Note: the PDK is modified. The flow below ran on ASAP7 with modified .lib files, in which the cells' delays, pin capacitances and power were randomly rescaled. The results are therefore not those of the original ASAP7. The other PDK files (.lef, .gds, wire RC) are unchanged.

--- config.mk ---
export PLATFORM = asap7
export DESIGN_NAME = w6host
export DESIGN_NICKNAME = d
export VERILOG_FILES = /design/src/rtl/w6_pkg.sv /design/src/rtl/w6host_bitclk.sv /design/src/rtl/w6host.sv
export SDC_FILE = /design/constraint.sdc
export NUM_CORES = 1
export LEC_CHECK = 0
export BC_NLDM_LIB_FILES = /design/modified/asap7sc7p5t_AO_RVT_FF_nldm_211120.lib /design/modified/asap7sc7p5t_INVBUF_RVT_FF_nldm_220122.lib /design/modified/asap7sc7p5t_OA_RVT_FF_nldm_211120.lib /design/modified/asap7sc7p5t_SIMPLE_RVT_FF_nldm_211120.lib /design/modified/asap7sc7p5t_SEQ_RVT_FF_nldm_220123.lib
export BUFFER_PORTS_ARGS = -buffer_cell BUFx2_ASAP7_75t_R
export CAP_MARGIN = 15
export CORE_UTILIZATION = 30
export CORNER = BC
export CTS_CLUSTER_DIAMETER = 30
export DETAILED_ROUTE_END_ITERATION = 10
export PLACE_DENSITY = 0.62
export SYNTH_ARGS = -nofsm -noshare
export SYNTH_HDL_FRONTEND = slang
export SYNTH_SLANG_ARGS = --single-unit
export TNS_END_PERCENT = 50
--- constraint.sdc ---
# times in ps, capacitances in fF
create_clock -name clk -period 260 [get_ports clk]
set_input_delay 0 -clock clk [delete_from_list [all_inputs] [get_ports clk]]
set_output_delay 0 -clock clk [all_outputs]
set_load 10 [all_outputs]
--- src/rtl/w6_pkg.sv ---
`default_nettype none
// ---------------------------------------------------------------------------
// w6_pkg : shared state encoding, field widths and frame packing for w6host
// Rev 1.0
// ---------------------------------------------------------------------------
package w6_pkg;

  localparam int W6_ADDR_W     = 8;
  localparam int W6_DATA_W     = 64;
  localparam int W6_FRAME_BITS = W6_ADDR_W + W6_DATA_W;
  localparam int W6_STATUS_W   = 8;

  typedef enum logic [2:0] {
    ST_IDLE  = 3'd0,
    ST_REQ   = 3'd1,
    ST_SHIFT = 3'd2,
    ST_TURN  = 3'd3,
    ST_READ  = 3'd4,
    ST_GAP   = 3'd5
  } w6_state_e;

  // Address leads the frame so it reaches the device first when shifted MSB first.
  function automatic logic [W6_FRAME_BITS-1:0] w6_pack(
    input logic [W6_ADDR_W-1:0] addr,
    input logic [W6_DATA_W-1:0] data
  );
    return {addr, data};
  endfunction

endpackage
`default_nettype wire

--- src/rtl/w6host_bitclk.sv ---
`default_nettype none
// ---------------------------------------------------------------------------
// w6host_bitclk : link bit-clock divider with phase strobes; io_clk held low when disabled
// Rev 1.0
// ---------------------------------------------------------------------------
module w6host_bitclk #(
  parameter int CLKDIV = 4
) (
  input  logic clk,
  input  logic rst,
  input  logic en,
  output logic io_clk,
  output logic fall_stb,
  output logic rise_stb,
  output logic last_hi_stb
);

  localparam int DIV_W = (CLKDIV > 1) ? $clog2(CLKDIV) : 1;
  localparam logic [DIV_W-1:0] c_div_last = DIV_W'(CLKDIV - 1);

  logic [DIV_W-1:0] r_div;
  logic             r_hi;

  always_ff @(posedge clk or negedge rst) begin
    if (!rst) begin
      r_div <= '0;
      r_hi  <= 1'b0;
    end else if (!en) begin
      r_div <= '0;
      r_hi  <= 1'b0;
    end else if (r_div == c_div_last) begin
      r_div <= '0;
      r_hi  <= ~r_hi;
    end else begin
      r_div <= r_div + DIV_W'(1);
    end
  end

  assign io_clk      = r_hi;
  assign fall_stb    = en && !r_hi && (r_div == '0);
  assign rise_stb    = en &&  r_hi && (r_div == '0);
  assign last_hi_stb = en &&  r_hi && (r_div == c_div_last);

endmodule
`default_nettype wire

--- src/rtl/w6host.sv ---
`default_nettype none
// ---------------------------------------------------------------------------
// w6host : w6 debug link host master; 72-bit frames out, optional status readback
//          (readback built when W6HOST_READBACK_EN is defined)
// Rev 1.0
// ---------------------------------------------------------------------------
module w6host
  import w6_pkg::*;
#(
  parameter int CLKDIV      = 4,
  parameter int CTS_TIMEOUT = 1024
) (
  input  logic                   clk,
  input  logic                   rst,
  input  logic                   cmd_valid,
  output logic                   cmd_ready,
  input  logic [W6_ADDR_W-1:0]   cmd_addr,
  input  logic [W6_DATA_W-1:0]   cmd_data,
  output logic                   tx_done,
  output logic                   err_timeout,
  output logic                   rsp_valid,
  output logic [W6_STATUS_W-1:0] rsp_status,
  output logic                   io_clk,
  output logic                   io_dir,
  output logic                   io_rts,
  input  logic                   io_cts,
  output logic                   io_in,
  input  logic                   io_out
);

  localparam int TMO_W = $clog2(CTS_TIMEOUT + 1);
  localparam int GAP_W = $clog2(CLKDIV + 1);
  localparam logic [TMO_W-1:0] c_tmo_max    = TMO_W'(CTS_TIMEOUT);
  localparam logic [GAP_W-1:0] c_gap_last   = GAP_W'(CLKDIV);
  localparam logic [6:0]       c_frame_last = 7'(W6_FRAME_BITS - 1);

  w6_state_e                r_state, w_next;
  logic                     r_cts_meta, r_cts_sync;
  logic [W6_FRAME_BITS-1:0] r_sh;
  logic [6:0]               r_bit;
  logic [TMO_W-1:0]         r_tmo;
  logic [GAP_W-1:0]         r_gap;
  logic                     w_bclk_en, w_fall_stb, w_rise_stb, w_last_hi;
  logic                     w_tmo_hit, w_bit_last, w_unused;

  w6host_bitclk #(.CLKDIV(CLKDIV)) u_bitclk (
    .clk         (clk),
    .rst         (rst),
    .en          (w_bclk_en),
    .io_clk      (io_clk),
    .fall_stb    (w_fall_stb),
    .rise_stb    (w_rise_stb),
    .last_hi_stb (w_last_hi)
  );

  assign w_tmo_hit  = !r_cts_sync && (r_tmo == c_tmo_max);
  assign w_bit_last = w_last_hi && (r_bit == 7'd0);

  always_comb begin
    w_next      = r_state;
    cmd_ready   = 1'b0;
    tx_done     = 1'b0;
    err_timeout = 1'b0;
    io_rts      = 1'b0;
    io_in       = 1'b0;
    io_dir      = 1'b1;
    w_bclk_en   = 1'b0;
    case (r_state)
      ST_IDLE: begin
        cmd_ready = 1'b1;
        if (cmd_valid) w_next = ST_REQ;
      end
      ST_REQ: begin
        // A grant on the same cycle as the limit still wins.
        io_rts      = r_cts_sync || !w_tmo_hit;
        err_timeout = !r_cts_sync && w_tmo_hit;
        if (r_cts_sync)     w_next = ST_SHIFT;
        else if (w_tmo_hit) w_next = ST_IDLE;
      end
      ST_SHIFT: begin
        io_rts    = 1'b1;
        io_in     = r_sh[W6_FRAME_BITS-1];
        w_bclk_en = 1'b1;
`ifdef W6HOST_READBACK_EN
        if (w_bit_last) w_next = ST_TURN;
`else
        if (w_bit_last) w_next = ST_GAP;
`endif
      end
`ifdef W6HOST_READBACK_EN
      ST_TURN: begin
        io_dir = 1'b0;
        if (r_gap == GAP_W'(CLKDIV - 1)) w_next = ST_READ;
      end
      ST_READ: begin
        io_dir    = 1'b0;
        w_bclk_en = 1'b1;
        if (w_bit_last) w_next = ST_GAP;
      end
`endif
      ST_GAP: begin
        // Idle-low guard of CLKDIV+1 cycles; tx_done marks its final cycle.
        if (r_gap == c_gap_last) begin
          tx_done = 1'b1;
          w_next  = ST_IDLE;
        end
      end
      default: w_next = ST_IDLE;
    endcase
  end

  always_ff @(posedge clk or negedge rst) begin
    if (!rst) begin
      r_state    <= ST_IDLE;
      r_cts_meta <= 1'b0;
      r_cts_sync <= 1'b0;
      r_sh       <= '0;
      r_bit      <= '0;
      r_tmo      <= '0;
      r_gap      <= '0;
    end else begin
      r_state    <= w_next;
      r_cts_meta <= io_cts;
      r_cts_sync <= r_cts_meta;

      if (r_state == ST_IDLE && cmd_valid) begin
        r_sh  <= w6_pack(cmd_addr, cmd_data);
        r_bit <= c_frame_last;
        r_tmo <= '0;
      end else if (r_state == ST_REQ && r_tmo != c_tmo_max) begin
        r_tmo <= r_tmo + TMO_W'(1);
      end

      if (r_state == ST_SHIFT && w_last_hi)
        r_sh <= {r_sh[W6_FRAME_BITS-2:0], 1'b0};

      if (r_state == ST_TURN)
        r_bit <= 7'(W6_STATUS_W - 1);
      else if ((r_state == ST_SHIFT || r_state == ST_READ) && w_last_hi)
        r_bit <= r_bit - 7'd1;

      if ((r_state == ST_GAP || r_state == ST_TURN) && w_next == r_state)
        r_gap <= r_gap + GAP_W'(1);
      else
        r_gap <= '0;
    end
  end

`ifdef W6HOST_READBACK_EN
  logic [W6_STATUS_W-1:0] r_rsp_sh, r_rsp_status;
  logic                   r_rsp_valid;

  always_ff @(posedge clk or negedge rst) begin
    if (!rst) begin
      r_rsp_sh     <= '0;
      r_rsp_status <= '0;
      r_rsp_valid  <= 1'b0;
    end else begin
      r_rsp_valid <= 1'b0;
      if (r_state == ST_READ && w_last_hi) begin
        r_rsp_sh <= {r_rsp_sh[W6_STATUS_W-2:0], io_out};
        if (r_bit == 7'd0) begin
          r_rsp_status <= {r_rsp_sh[W6_STATUS_W-2:0], io_out};
          r_rsp_valid  <= 1'b1;
        end
      end
    end
  end

  assign rsp_valid  = r_rsp_valid;
  assign rsp_status = r_rsp_status;
  assign w_unused   = ^{w_fall_stb, w_rise_stb};
`else
  assign rsp_valid  = 1'b0;
  assign rsp_status = '0;
  assign w_unused   = ^{w_fall_stb, w_rise_stb, io_out};
`endif

endmodule
`default_nettype wire

--- asap7_excerpts/config.mk ---
# Some lines of asap7/config.mk
# A value set with ?= is a default, which the design's own settings replace.
export DONT_USE_CELLS          = *x1p*_ASAP7* *xp*_ASAP7*
export DONT_USE_CELLS          += SDF* ICG*
export PLACE_DENSITY ?= 0.60
export MIN_ROUTING_LAYER       ?= M2
export MIN_CLK_ROUTING_LAYER   ?= M4
export MAX_ROUTING_LAYER       ?= M7
--- asap7_excerpts/tech.lef ---
# Some lines of asap7/lef/asap7_tech_1x_201209.lef
LAYER M2
  TYPE ROUTING ;
  DIRECTION HORIZONTAL ;
  WIDTH 0.018 ;
  PITCH 0.045 0.036 ;
END M2
LAYER M3
  TYPE ROUTING ;
  DIRECTION VERTICAL ;
  PITCH 0.036 ;
  WIDTH 0.018 ;
END M3
LAYER M4
  TYPE ROUTING ;
  DIRECTION HORIZONTAL ;
  PITCH 0.048 ;
  WIDTH 0.024 ;
END M4
LAYER M5
  TYPE ROUTING ;
  DIRECTION VERTICAL ;
  PITCH 0.048 ;
  WIDTH 0.024 ;
END M5
LAYER M6
  TYPE ROUTING ;
  DIRECTION HORIZONTAL ;
  PITCH 0.064 ;
  WIDTH 0.032 ;
END M6
LAYER M7
  TYPE ROUTING ;
  DIRECTION VERTICAL ;
  PITCH 0.064 ;
  WIDTH 0.032 ;
  TYPE ROUTING ;
  DIRECTION VERTICAL ;
END M7
# Some lines of asap7/lef/asap7sc7p5t_28_R_1x_220121a.lef
SITE asap7sc7p5t
  CLASS CORE ;
  SIZE 0.054 BY 0.270 ;
END asap7sc7p5t
--- asap7_excerpts/setRC.tcl ---
# Some lines of asap7/setRC.tcl
# kohm/um and fF/um, for estimates until the routed wires are extracted.
set_layer_rc -layer M2 -resistance 4.62311E-02 -capacitance 1.84542E-01
set_layer_rc -layer M3 -resistance 3.63251E-02 -capacitance 1.53955E-01
set_layer_rc -layer M4 -resistance 2.03083E-02 -capacitance 1.89434E-01
set_layer_rc -layer M5 -resistance 1.93005E-02 -capacitance 1.71593E-01
set_layer_rc -layer M6 -resistance 1.18619E-02 -capacitance 1.76146E-01
set_layer_rc -layer M7 -resistance 1.25311E-02 -capacitance 1.47030E-01
set_wire_rc -signal -resistance 3.23151E-02 -capacitance 1.73323E-01
set_wire_rc -clock -resistance 5.13971E-02 -capacitance 1.44549E-01
--- asap7_excerpts/modified/cells.lib ---
/* Modified .lib (not the original ASAP7 values) */
/* Excerpt of the modified library that the flow read. It holds, for a selection of cell families,
   the type with the most instances after synthesis. It also covers part of the worst setup path
   after layout. Some of that path's arcs have their delay table, with only the index points near
   the path's slews and loads. Of an arc's conditions, only those that set its delay on the path are
   kept. Further tables are examples, with their first few index points only. All files have the
   units and conditions of the first. Everything else is left out. */
/* /design/modified/asap7sc7p5t_AO_RVT_FF_nldm_211120.lib (modified) */
library (asap7sc7p5t_AO_RVT_FF_nldm_211120) {
  delay_model : table_lookup;
  capacitive_load_unit (1,ff);
  leakage_power_unit : "1pW";
  time_unit : "1ps";
  voltage_unit : "1V";
  input_threshold_pct_fall : 50;
  input_threshold_pct_rise : 50;
  nom_voltage : 0.77;
  output_threshold_pct_fall : 50;
  output_threshold_pct_rise : 50;
  slew_lower_threshold_pct_fall : 10;
  slew_lower_threshold_pct_rise : 10;
  slew_upper_threshold_pct_fall : 90;
  slew_upper_threshold_pct_rise : 90;
  lu_table_template (delay_template_7x7_x1) {
    variable_1 : input_net_transition;
    variable_2 : total_output_net_capacitance;
  }
  power_lut_template (power_template_7x7_x1) {
    variable_1 : input_transition_time;
    variable_2 : total_output_net_capacitance;
  }
  cell (AO221x1_ASAP7_75t_R) {
    area : 0.1458;
    leakage_power () {
      value : 63.66;
    }
    pin (Y) {
      direction : output;
      function : "(A1 * A2) + (B1 * B2) + (C)";
      timing () {
        related_pin : "B1";
        timing_sense : positive_unate;
        timing_type : combinational;
        when : "(A1 * !A2 * B2 * !C)";
        cell_fall (delay_template_7x7_x1) {
          index_1 ("80, 160, 320");
          index_2 ("0.72, 1.44");
          values ( \
            "46.8727, 50.5943", \
            "58.8968, 62.9361", \
            "76.0889, 80.5969" \
          );
        }
      }
      internal_power () {
        related_pin : "C";
        when : "(!A1 * !A2 * !B1 * !B2)";
        rise_power (power_template_7x7_x1) {
          index_1 ("5, 10, 20");
          index_2 ("0.72, 1.44, 2.88");
          values ( \
            "0.183332, 0.190676, 0.198835", \
            "0.177954, 0.184954, 0.191374", \
            "0.172353, 0.175479, 0.182175" \
          );
        }
      }
    }
    pin (A1) {
      direction : input;
      capacitance : 0.503422;
      rise_capacitance : 0.496205;
      fall_capacitance : 0.503422;
    }
    pin (A2) {
      direction : input;
      capacitance : 0.470604;
      rise_capacitance : 0.467873;
      fall_capacitance : 0.470604;
    }
    pin (B1) {
      direction : input;
      capacitance : 0.547618;
      rise_capacitance : 0.547604;
      fall_capacitance : 0.547618;
    }
    pin (B2) {
      direction : input;
      capacitance : 0.516083;
      rise_capacitance : 0.516083;
      fall_capacitance : 0.511211;
    }
    pin (C) {
      direction : input;
      capacitance : 0.513036;
      rise_capacitance : 0.50562;
      fall_capacitance : 0.513036;
    }
  }
}
/* /design/modified/asap7sc7p5t_INVBUF_RVT_FF_nldm_220122.lib (modified) */
library (asap7sc7p5t_INVBUF_RVT_FF_nldm_211120) {
  lu_table_template (delay_template_7x7_x1) {
    variable_1 : input_net_transition;
    variable_2 : total_output_net_capacitance;
  }
  cell (BUFx2_ASAP7_75t_R) {
    area : 0.0729;
    leakage_power () {
      value : 60.885;
    }
    pin (Y) {
      direction : output;
      function : "A";
      timing () {
        related_pin : "A";
        timing_sense : positive_unate;
        timing_type : combinational;
        cell_fall (delay_template_7x7_x1) {
          index_1 ("10, 20");
          index_2 ("1.44, 2.88, 5.76");
          values ( \
            "14.8827, 17.0726, 20.821", \
            "17.977, 20.1756, 23.9266" \
          );
        }
      }
    }
    pin (A) {
      direction : input;
      capacitance : 0.594353;
      rise_capacitance : 0.594353;
      fall_capacitance : 0.594007;
    }
  }
  cell (INVx1_ASAP7_75t_R) {
    area : 0.04374;
    leakage_power () {
      value : 30.9854;
    }
    pin (Y) {
      direction : output;
      function : "!A";
      timing () {
        related_pin : "A";
        timing_sense : negative_unate;
        timing_type : combinational;
        cell_rise (delay_template_7x7_x1) {
          index_1 ("5, 10, 20");
          index_2 ("0.72, 1.44, 2.88");
          values ( \
            "6.94988, 9.59248, 14.7671", \
            "8.92764, 11.8428, 16.9941", \
            "11.7266, 15.5987, 21.7003" \
          );
        }
      }
    }
    pin (A) {
      direction : input;
      capacitance : 0.663205;
      rise_capacitance : 0.663168;
      fall_capacitance : 0.663205;
    }
  }
}
/* /design/modified/asap7sc7p5t_OA_RVT_FF_nldm_211120.lib (modified) */
library (asap7sc7p5t_OA_RVT_FF_nldm_211120) {
  lu_table_template (delay_template_7x7_x1) {
    variable_1 : input_net_transition;
    variable_2 : total_output_net_capacitance;
  }
  cell (OAI21x1_ASAP7_75t_R) {
    area : 0.11664;
    leakage_power () {
      value : 123.626;
    }
    pin (Y) {
      direction : output;
      function : "(!A1 * !A2) + (!B)";
      timing () {
        related_pin : "A1";
        timing_sense : negative_unate;
        timing_type : combinational;
        cell_rise (delay_template_7x7_x1) {
          index_1 ("5, 10, 20");
          index_2 ("0.72, 1.44, 2.88");
          values ( \
            "6.86169, 8.58604, 11.9223", \
            "8.21657, 9.91386, 13.2603", \
            "10.4777, 12.5771, 16.1618" \
          );
        }
      }
    }
    pin (A1) {
      direction : input;
      capacitance : 1.28878;
      rise_capacitance : 1.28878;
      fall_capacitance : 1.27392;
    }
    pin (A2) {
      direction : input;
      capacitance : 1.12208;
      rise_capacitance : 1.12071;
      fall_capacitance : 1.12208;
    }
    pin (B) {
      direction : input;
      capacitance : 1.43405;
      rise_capacitance : 1.4334;
      fall_capacitance : 1.43405;
    }
  }
}
/* /design/modified/asap7sc7p5t_SIMPLE_RVT_FF_nldm_211120.lib (modified) */
library (asap7sc7p5t_SIMPLE_RVT_FF_nldm_250407) {
  lu_table_template (delay_template_7x7) {
    variable_1 : input_net_transition;
    variable_2 : total_output_net_capacitance;
  }
  power_lut_template (power_template_7x7) {
    variable_1 : input_transition_time;
    variable_2 : total_output_net_capacitance;
  }
  cell (AND2x2_ASAP7_75t_R) {
    area : 0.08748;
    cell_leakage_power : 56.6615;
    leakage_power () {
      value : 56.6615;
    }
    pin (Y) {
      direction : output;
      function : "(A * B)";
      internal_power () {
        related_pin : "B";
        rise_power (power_template_7x7) {
          index_1 ("5, 10, 20");
          index_2 ("1.44, 2.88, 5.76");
          values ( \
            "0.970156, 1.00255, 1.03374", \
            "0.955487, 0.983805, 1.01814", \
            "0.937025, 0.954541, 0.991321" \
          );
        }
      }
    }
    pin (A) {
      direction : input;
      capacitance : 0.412835;
      rise_capacitance : 0.412835;
      fall_capacitance : 0.404592;
    }
    pin (B) {
      direction : input;
      capacitance : 0.421218;
      rise_capacitance : 0.420581;
      fall_capacitance : 0.421218;
    }
  }
  cell (AND2x4_ASAP7_75t_R) {
    area : 0.1458;
    pin (Y) {
      direction : output;
      function : "(A * B)";
      timing () {
        related_pin : "A";
        timing_sense : positive_unate;
        timing_type : combinational;
        cell_fall (delay_template_7x7) {
          index_1 ("20, 40");
          index_2 ("46.08, 92.16");
          values ( \
            "44.0195, 69.8331", \
            "49.1588, 74.9991" \
          );
        }
      }
    }
    pin (A) {
      direction : input;
      capacitance : 0.823652;
      rise_capacitance : 0.823652;
      fall_capacitance : 0.807146;
    }
    pin (B) {
      direction : input;
      capacitance : 0.793729;
      rise_capacitance : 0.79232;
      fall_capacitance : 0.793729;
    }
  }
  cell (NAND2x1_ASAP7_75t_R) {
    area : 0.08748;
    cell_leakage_power : 56.9578;
    leakage_power () {
      value : 56.9578;
    }
    pin (Y) {
      direction : output;
      function : "(!A) + (!B)";
      timing () {
        related_pin : "A";
        timing_sense : negative_unate;
        timing_type : combinational;
        cell_rise (delay_template_7x7) {
          index_1 ("5, 10, 20");
          index_2 ("0.72, 1.44, 2.88");
          values ( \
            "6.9019, 8.68391, 12.1479", \
            "8.36064, 10.1533, 13.6409", \
            "10.9419, 13.0749, 16.7" \
          );
        }
      }
    }
    pin (A) {
      direction : input;
      capacitance : 1.06819;
      rise_capacitance : 1.06819;
      fall_capacitance : 1.03486;
    }
    pin (B) {
      direction : input;
      capacitance : 1.06974;
      rise_capacitance : 1.06815;
      fall_capacitance : 1.06974;
    }
  }
  cell (NOR3x1_ASAP7_75t_R) {
    area : 0.16038;
    cell_leakage_power : 32.4861;
    leakage_power () {
      value : 32.4861;
    }
    pin (Y) {
      direction : output;
      function : "(!A * !B * !C)";
      timing () {
        related_pin : "A";
        timing_sense : negative_unate;
        timing_type : combinational;
        cell_rise (delay_template_7x7) {
          index_1 ("5, 10");
          index_2 ("0.72, 1.44, 2.88");
          values ( \
            "7.00754, 9.16357, 13.3084", \
            "8.43075, 10.6157, 14.7722" \
          );
        }
      }
    }
    pin (A) {
      direction : input;
      capacitance : 1.11948;
      rise_capacitance : 1.11948;
      fall_capacitance : 1.11581;
    }
    pin (B) {
      direction : input;
      capacitance : 1.08926;
      rise_capacitance : 1.05083;
      fall_capacitance : 1.08926;
    }
    pin (C) {
      direction : input;
      capacitance : 1.05862;
      rise_capacitance : 1.016;
      fall_capacitance : 1.05862;
    }
  }
  cell (OR3x1_ASAP7_75t_R) {
    area : 0.08748;
    cell_leakage_power : 50.9647;
    leakage_power () {
      value : 50.9647;
    }
    pin (Y) {
      direction : output;
      function : "(A) + (B) + (C)";
      timing () {
        related_pin : "C";
        timing_sense : positive_unate;
        timing_type : combinational;
        cell_fall (delay_template_7x7) {
          index_1 ("20, 40");
          index_2 ("1.44, 2.88, 5.76, 11.52");
          values ( \
            "31.6097, 37.0201, 46.4091, 63.7934", \
            "34.9566, 40.5233, 50.045, 67.4955" \
          );
        }
      }
    }
    pin (A) {
      direction : input;
      capacitance : 0.522956;
      rise_capacitance : 0.522956;
      fall_capacitance : 0.521974;
    }
    pin (B) {
      direction : input;
      capacitance : 0.49055;
      rise_capacitance : 0.481168;
      fall_capacitance : 0.49055;
    }
    pin (C) {
      direction : input;
      capacitance : 0.517014;
      rise_capacitance : 0.50653;
      fall_capacitance : 0.517014;
    }
  }
  cell (TIEHIx1_ASAP7_75t_R) {
    area : 0.04374;
    cell_leakage_power : 0.56215;
    leakage_power () {
      value : 0.56215;
    }
    pin (H) {
      direction : output;
      function : "1";
    }
  }
  cell (XOR2x2_ASAP7_75t_R) {
    area : 0.16038;
    cell_leakage_power : 209.768;
    leakage_power () {
      value : 209.768;
    }
    pin (Y) {
      direction : output;
      function : "(A * !B) + (!A * B)";
      timing () {
        related_pin : "A";
        timing_sense : non_unate;
        timing_type : combinational;
        cell_rise (delay_template_7x7) {
          index_1 ("5, 10");
          index_2 ("1.44, 2.88");
          values ( \
            "21.1238, 23.4879", \
            "22.4656, 24.8335" \
          );
        }
      }
    }
    pin (A) {
      direction : input;
      capacitance : 0.975909;
      rise_capacitance : 0.900345;
      fall_capacitance : 0.975909;
    }
    pin (B) {
      direction : input;
      capacitance : 1.06011;
      rise_capacitance : 1.06011;
      fall_capacitance : 1.0537;
    }
  }
}
/* /design/modified/asap7sc7p5t_SEQ_RVT_FF_nldm_220123.lib (modified) */
library (asap7sc7p5t_SEQ_RVT_FF_nldm_220123) {
  lu_table_template (delay_template_7x7) {
    variable_1 : input_net_transition;
    variable_2 : total_output_net_capacitance;
  }
  power_lut_template (passive_power_template_7x1) {
    variable_1 : input_transition_time;
  }
  cell (DFFASRHQNx1_ASAP7_75t_R) {
    area : 0.37908;
    leakage_power () {
      value : 186.858;
    }
    pin (QN) {
      direction : output;
      function : "IQN";
      timing () {
        related_pin : "CLK";
        timing_sense : non_unate;
        timing_type : rising_edge;
        cell_fall (delay_template_7x7) {
          index_1 ("20, 40");
          index_2 ("2.88, 5.76, 11.52");
          values ( \
            "42.4123, 50.4059, 63.2979", \
            "45.8465, 53.8466, 66.7464" \
          );
        }
      }
    }
    pin (CLK) {
      direction : input;
      capacitance : 0.56353;
      rise_capacitance : 0.56353;
      fall_capacitance : 0.563313;
      internal_power () {
        when : "(!D * !RESETN * !SETN * !QN)";
        rise_power (passive_power_template_7x1) {
          index_1 ("5, 10, 20");
          values ( \
            "0.57534, 0.567015, 0.558952" \
          );
        }
      }
    }
    pin (D) {
      direction : input;
      capacitance : 0.69824;
      rise_capacitance : 0.69824;
      fall_capacitance : 0.694972;
    }
    pin (RESETN) {
      direction : input;
      capacitance : 0.899258;
      rise_capacitance : 0.899258;
      fall_capacitance : 0.896339;
    }
    pin (SETN) {
      direction : input;
      capacitance : 1.3042;
      rise_capacitance : 1.30156;
      fall_capacitance : 1.3042;
    }
    ff (IQN,IQNN) {
      clear : "!SETN";
      clocked_on : "CLK";
      next_state : "!D";
      preset : "!RESETN";
    }
  }
}
# results with the modified .lib
# Use of the excerpt's cells after synthesis
synth_cells_by_type:
  columns: ["cell_type", "count", "total_area_um2"]
  rows:
  - ["DFFASRHQNx1", 101, 38.287]
  - ["INVx1", 92, 4.024]
  - ["AND2x2", 77, 6.736]
  - ["AO221x1", 71, 10.352]
  - ["BUFx2", 32, 2.333]
  - ["OAI21x1", 10, 1.166]
  - ["OR3x1", 10, 0.875]
  - ["NOR3x1", 5, 0.802]
  - ["NAND2x1", 5, 0.437]
  - ["XOR2x2", 3, 0.481]
  - ["AND2x4", 1, 0.146]
  - ["TIEHIx1", 1, 0.044]
  - ["types not in the excerpt (18)", 73, 7.844]
  - ["all cells", 481, 73.527]

# Cell delays on the worst setup path of the routed design
# Extracted parasitics: loads include the wires, and delays are computed at the effective capacitance, not at the whole load.
layout_path_start:
  path_type: "reg-to-reg"
  launch_clk_at_ps: 50.6
layout_arcs:
  columns: ["cell_type", "pins", "edges", "input_wire_delay_ps", "in_slew_ps", "output_load_fF", "cell_delay_ps"]
  rows:
  - ["DFFASRHQNx1", "CLK->QN", "rise->fall", 0.0, 23.8, 3.49, 44.6]
  - ["OR3x1", "C->Y", "fall->fall", 0.3, 25.5, 3.43, 39.7]
  - ["OR3x1", "C->Y", "fall->fall", 0.2, 28.5, 3.38, 39.9]
  - ["AND2x4", "A->Y", "fall->fall", 0.4, 28.4, 52.07, 36.3]
  - ["AO221x1", "B1->Y", "fall->fall", 28.0, 109.7, 0.74, 51.4]
  - ["BUFx2", "A->Y", "fall->fall", 0.1, 15.0, 0.97, 15.7]
layout_path_end:
  arrival_time_ps: 307.4
  required_time_ps: 306.8
  path_slack_ps: -0.6

# results with the modified .lib
==> impl_summary.txt <==
----------------------------------------------------
[Synth]
  Share of synthesized flip-flops with an asynchronous set or reset ... 1.00
  Most instantiated flip-flop cell in the synthesis netlist ... DFFASRHQNx1_ASAP7_75t_R
  Post-Syn Area per Cell ... 0.153 µm²
  Fraction of synthesized cell area taken by the top area cell type ... 0.521
  Cells taking the most area after synthesis ... DFFASRHQNx1_ASAP7_75t_R (52%), AO221x1_ASAP7_75t_R (14%), AND2x2_ASAP7_75t_R (9.2%)
  Yosys synthesis warning count ... 1
  Post-synth design cell area ... about 74 µm²
  Gate Count Post-Synth ... about 480
  Synth cell types ... 30
  Synthesized flop and latch total ... around 100
  Top cell type by total area after synthesis ... DFFASRHQNx1_ASAP7_75t_R
  Part of the Yosys area used for sequential elements ... 0.521

[Placement]
  Number of cells in the design after placement ... 757
  HPWL after detailed placement ... ~980 µm
  Global placer's final weighted congestion ... between 0.5 and 0.6
  Count of buffers from port buffering ... between 80 and 90
  Worst setup timing slack at the placement stage ... 34.2 ps

[STA]
  Setup slack after layout ... -0.567 ps
  Crit share post-route ... 1.00
  Highest attainable clock frequency ... 3840 MHz
  Final hold violations ... 0
  Max-slew headroom at the worst pin ... 0.628
  Finish-stage setup viols ... 4
  Number of pins with negative max-slew slack in the final report ... 0
  Layout Skew ... between 4 and 5 ps
  Transition time of the tightest slew-check pin ... 119 ps
  Crit path time final ... 261 ps

[Critical path]
  Top cell by count, worst path ... OR3x1_ASAP7_75t_R
  Ordered list of cells on the worst path ... OR3x1 -> OR3x1 -> AND2x4 -> AO221x1 -> BUFx2
  Element type at the critical path end ... register
  Critical path's slowest cell ... AO221x1_ASAP7_75t_R
  Setup CP Type ... register to register
  Highest cell delay on the worst timing path ... approximately 51 ps
  Arrival time worst endpoint ... around 300 ps
  Critical Path Source Type ... register
  Critical Path RT ... 307 ps
  Reg-to-Reg Start ... u_bitclk.r_div[0]
  Crit-path max FO ... between 70 and 80
  Crit path from ... u_bitclk.r_div[0]

[Routing]
  Number of violations reported at the end of detailed-routing iteration 0 ... 196
  Post-route DRC violation count ... 0
  Total routed wirelength ... ~1.6 mm
  DRT M2 WL ... 647 µm
  Vias ... 5983
  Post-route ant nets ... 0
  M4 wirelength from detailed routing ... roughly 140 µm
  DR WL/cell ... ~1.6 µm
  Iteration count of the initial detailed-routing pass ... 4
  M3 Routed Length ... between 700 and 800 µm
  Vias/cell ... 5.99

[Clock tree]
  Htree depth ... 3
  Buffer levels on the longest clock path ... 2
  CTS tree ... built
  TritonCTS Buffers ... 9
  Root Buffer ... BUFx4_ASAP7_75t_R
  Clock Latency Late Sink ... roughly 51 ps
  Number of buffers added for setup after CTS ... 0
  Total clock sinks ... 101
  Reg clk slew, reported paths ... approximately 24 ps

[Outcome]
  Violations in the final reports ... negative setup slack
  Result of the run ... finished with violations

[Pwr]
  Worst vdd rail ir drop ... 9320 µV
  PD cells ... about 31000 nW/µm²
  Static leakage power ... between 30 and 40 nW

[Global route]
  Largest net degree at the start of global routing ... 72
  Via count of the first global-routing pass ... 5614
  Global-route wire length before repair ... approximately 2.5 mm
  Total routing usage reported by global routing ... 0.0631
  Total congestion overflow after global routing ... 0

[Die]
  Number of top-level design ports ... 93
  Number of cell rows ... 57
  Die width ... between 15 and 20 µm
  Effective utilization at floorplan ... 0.306
  Die span in y ... approximately 18 µm
  Floorplan die area ... 312 µm²
  Area of the core ... 240 µm²

[Final layout]
  Non-Filler Instances ... around 1000
  Post-layout net count ... roughly 960
  Diodes inserted ... 0
  Proportion of layout cells with a drive suffix above 1 ... 0.481
  Growth of design area from synthesis to finish ... 41.3%

[Flow run]
  Max-Cap Viols ... 0

[Worst hold path]
  Type of the most critical hold path ... primary input to async pin

----------------------------------------------------
kinds of logic after synthesis:
| kind of cell | share of synthesized area |
|---|---|
| simple gates | 0.183 |
| buf+inv | 0.100 |
| flops | 0.521 |
| compound gates | 0.186 |
| xor+xnor | 0.00872 |
| other cells | 0.00119 |
timing repair:
item                      in CTS  in global routing
resized for setup              0                  0
hold endpoints to repair     102                 51
hold buffers                 155                 71
per-layer routing:
| metal | global-route usage | vias up | share of wire |
|---|---|---|---|
| M4 | 0.0196 | 64 | 0.084 |
| M7 | 0 | - | 0 |
| M3 | 0.124 | 302 | 0.48 |
| M1 | - | 2329 | - |
| M5 | 0.0206 | 0 | 0.041 |
| M6 | 0 | 0 | 0 |
| M2 | 0.145 | 3288 | 0.40 |
flip-flops by register name, indices dropped and copies added (netlist names):
register         flops
r_sh                72
r_tmo               11
r_bit                7
r_gap                3
r_state              3
u_bitclk.r_div       2
r_cts_meta           1
r_cts_sync           1
u_bitclk.io_clk      1
per-stage QoR:
stage	hold slack, ps	util	TNS [ps]	area, µm²	total power [mW]
after floorplan	-14.0	-	0	78.3	2.35
after global placement	2.81	0.355	0	85.4	2.42
after detailed placement	2.73	0.355	0	85.4	2.42
after CTS	-30.7	0.411	0	98.7	3.07
after global routing	4.00	0.433	-60.8	104	3.26
final	5.97	0.433	-1.53	104	3.17
cell usage after synthesis, drive strengths merged (5+ instances only):
cell type and n:
DFFASRHQN 101, INV 92, AND2 78, AO221 71, BUF 39, AND3 20, OAI21 10, OR3 10
AND4 7, NAND2 5, NOR2 5, NOR3 5, OA21 5, OR4 5
critical path: cells and delay by family, from the launching register on:
family          cells  cell delay (ps)
simple gates        3              116
compound gates      1               51
flops               1               45
buf+inv             1               16
cell usage in the layout (no fill, tap or decap), drive strengths merged, types with 7 or more instances in the layout:
master     instances
AND3              20
OAI21             10
DFFASRHQN        101
AO221             71
OR3               10
AND2              78
AND4               7
BUF              329
INV               95
TIELO              9
TIEHI            102
layout make-up:
type | instances | area [µm²]
Sequential cell | 101 | 38.3
Timing Repair Buffer | 318 | 23.6
Fill cell | 1205 | 136
Multi-Input combinational cell | 247 | 27.8
Tie cell | 111 | 4.86
Inverter | 92 | 4.02
Clock buffer | 11 | 1.47
Clock inverter | 4 | 0.583
Tap cell | 114 | 3.32
power by group:
part / switching, mW / internal [mW] / leakage [nW]
registers: 0.0885 / 1.46 / 11.1
logic: 0.486 / 0.725 / 24.5
clock network: 0.221 / 0.192 / 1.14
path summary, 6_finish.rpt:
| kind | to | slack, ps | cells after the start |
|---|---|---|---|
| worst min-delay path | r_sh[43] | 6 | 5 |
| min in group clk | r_cts_meta | 6 | 6 |
| max in group asynchronous | r_sh[39] | 212 | 5 |
| worst max-delay path | r_sh[66] | -0.6 | 5 |
| worst min register to register | r_cts_sync | 29 | 1 |
| worst max register to register | r_sh[66] | -0.6 | 5 |
Note: power is estimated with default switching activity, not from simulation.
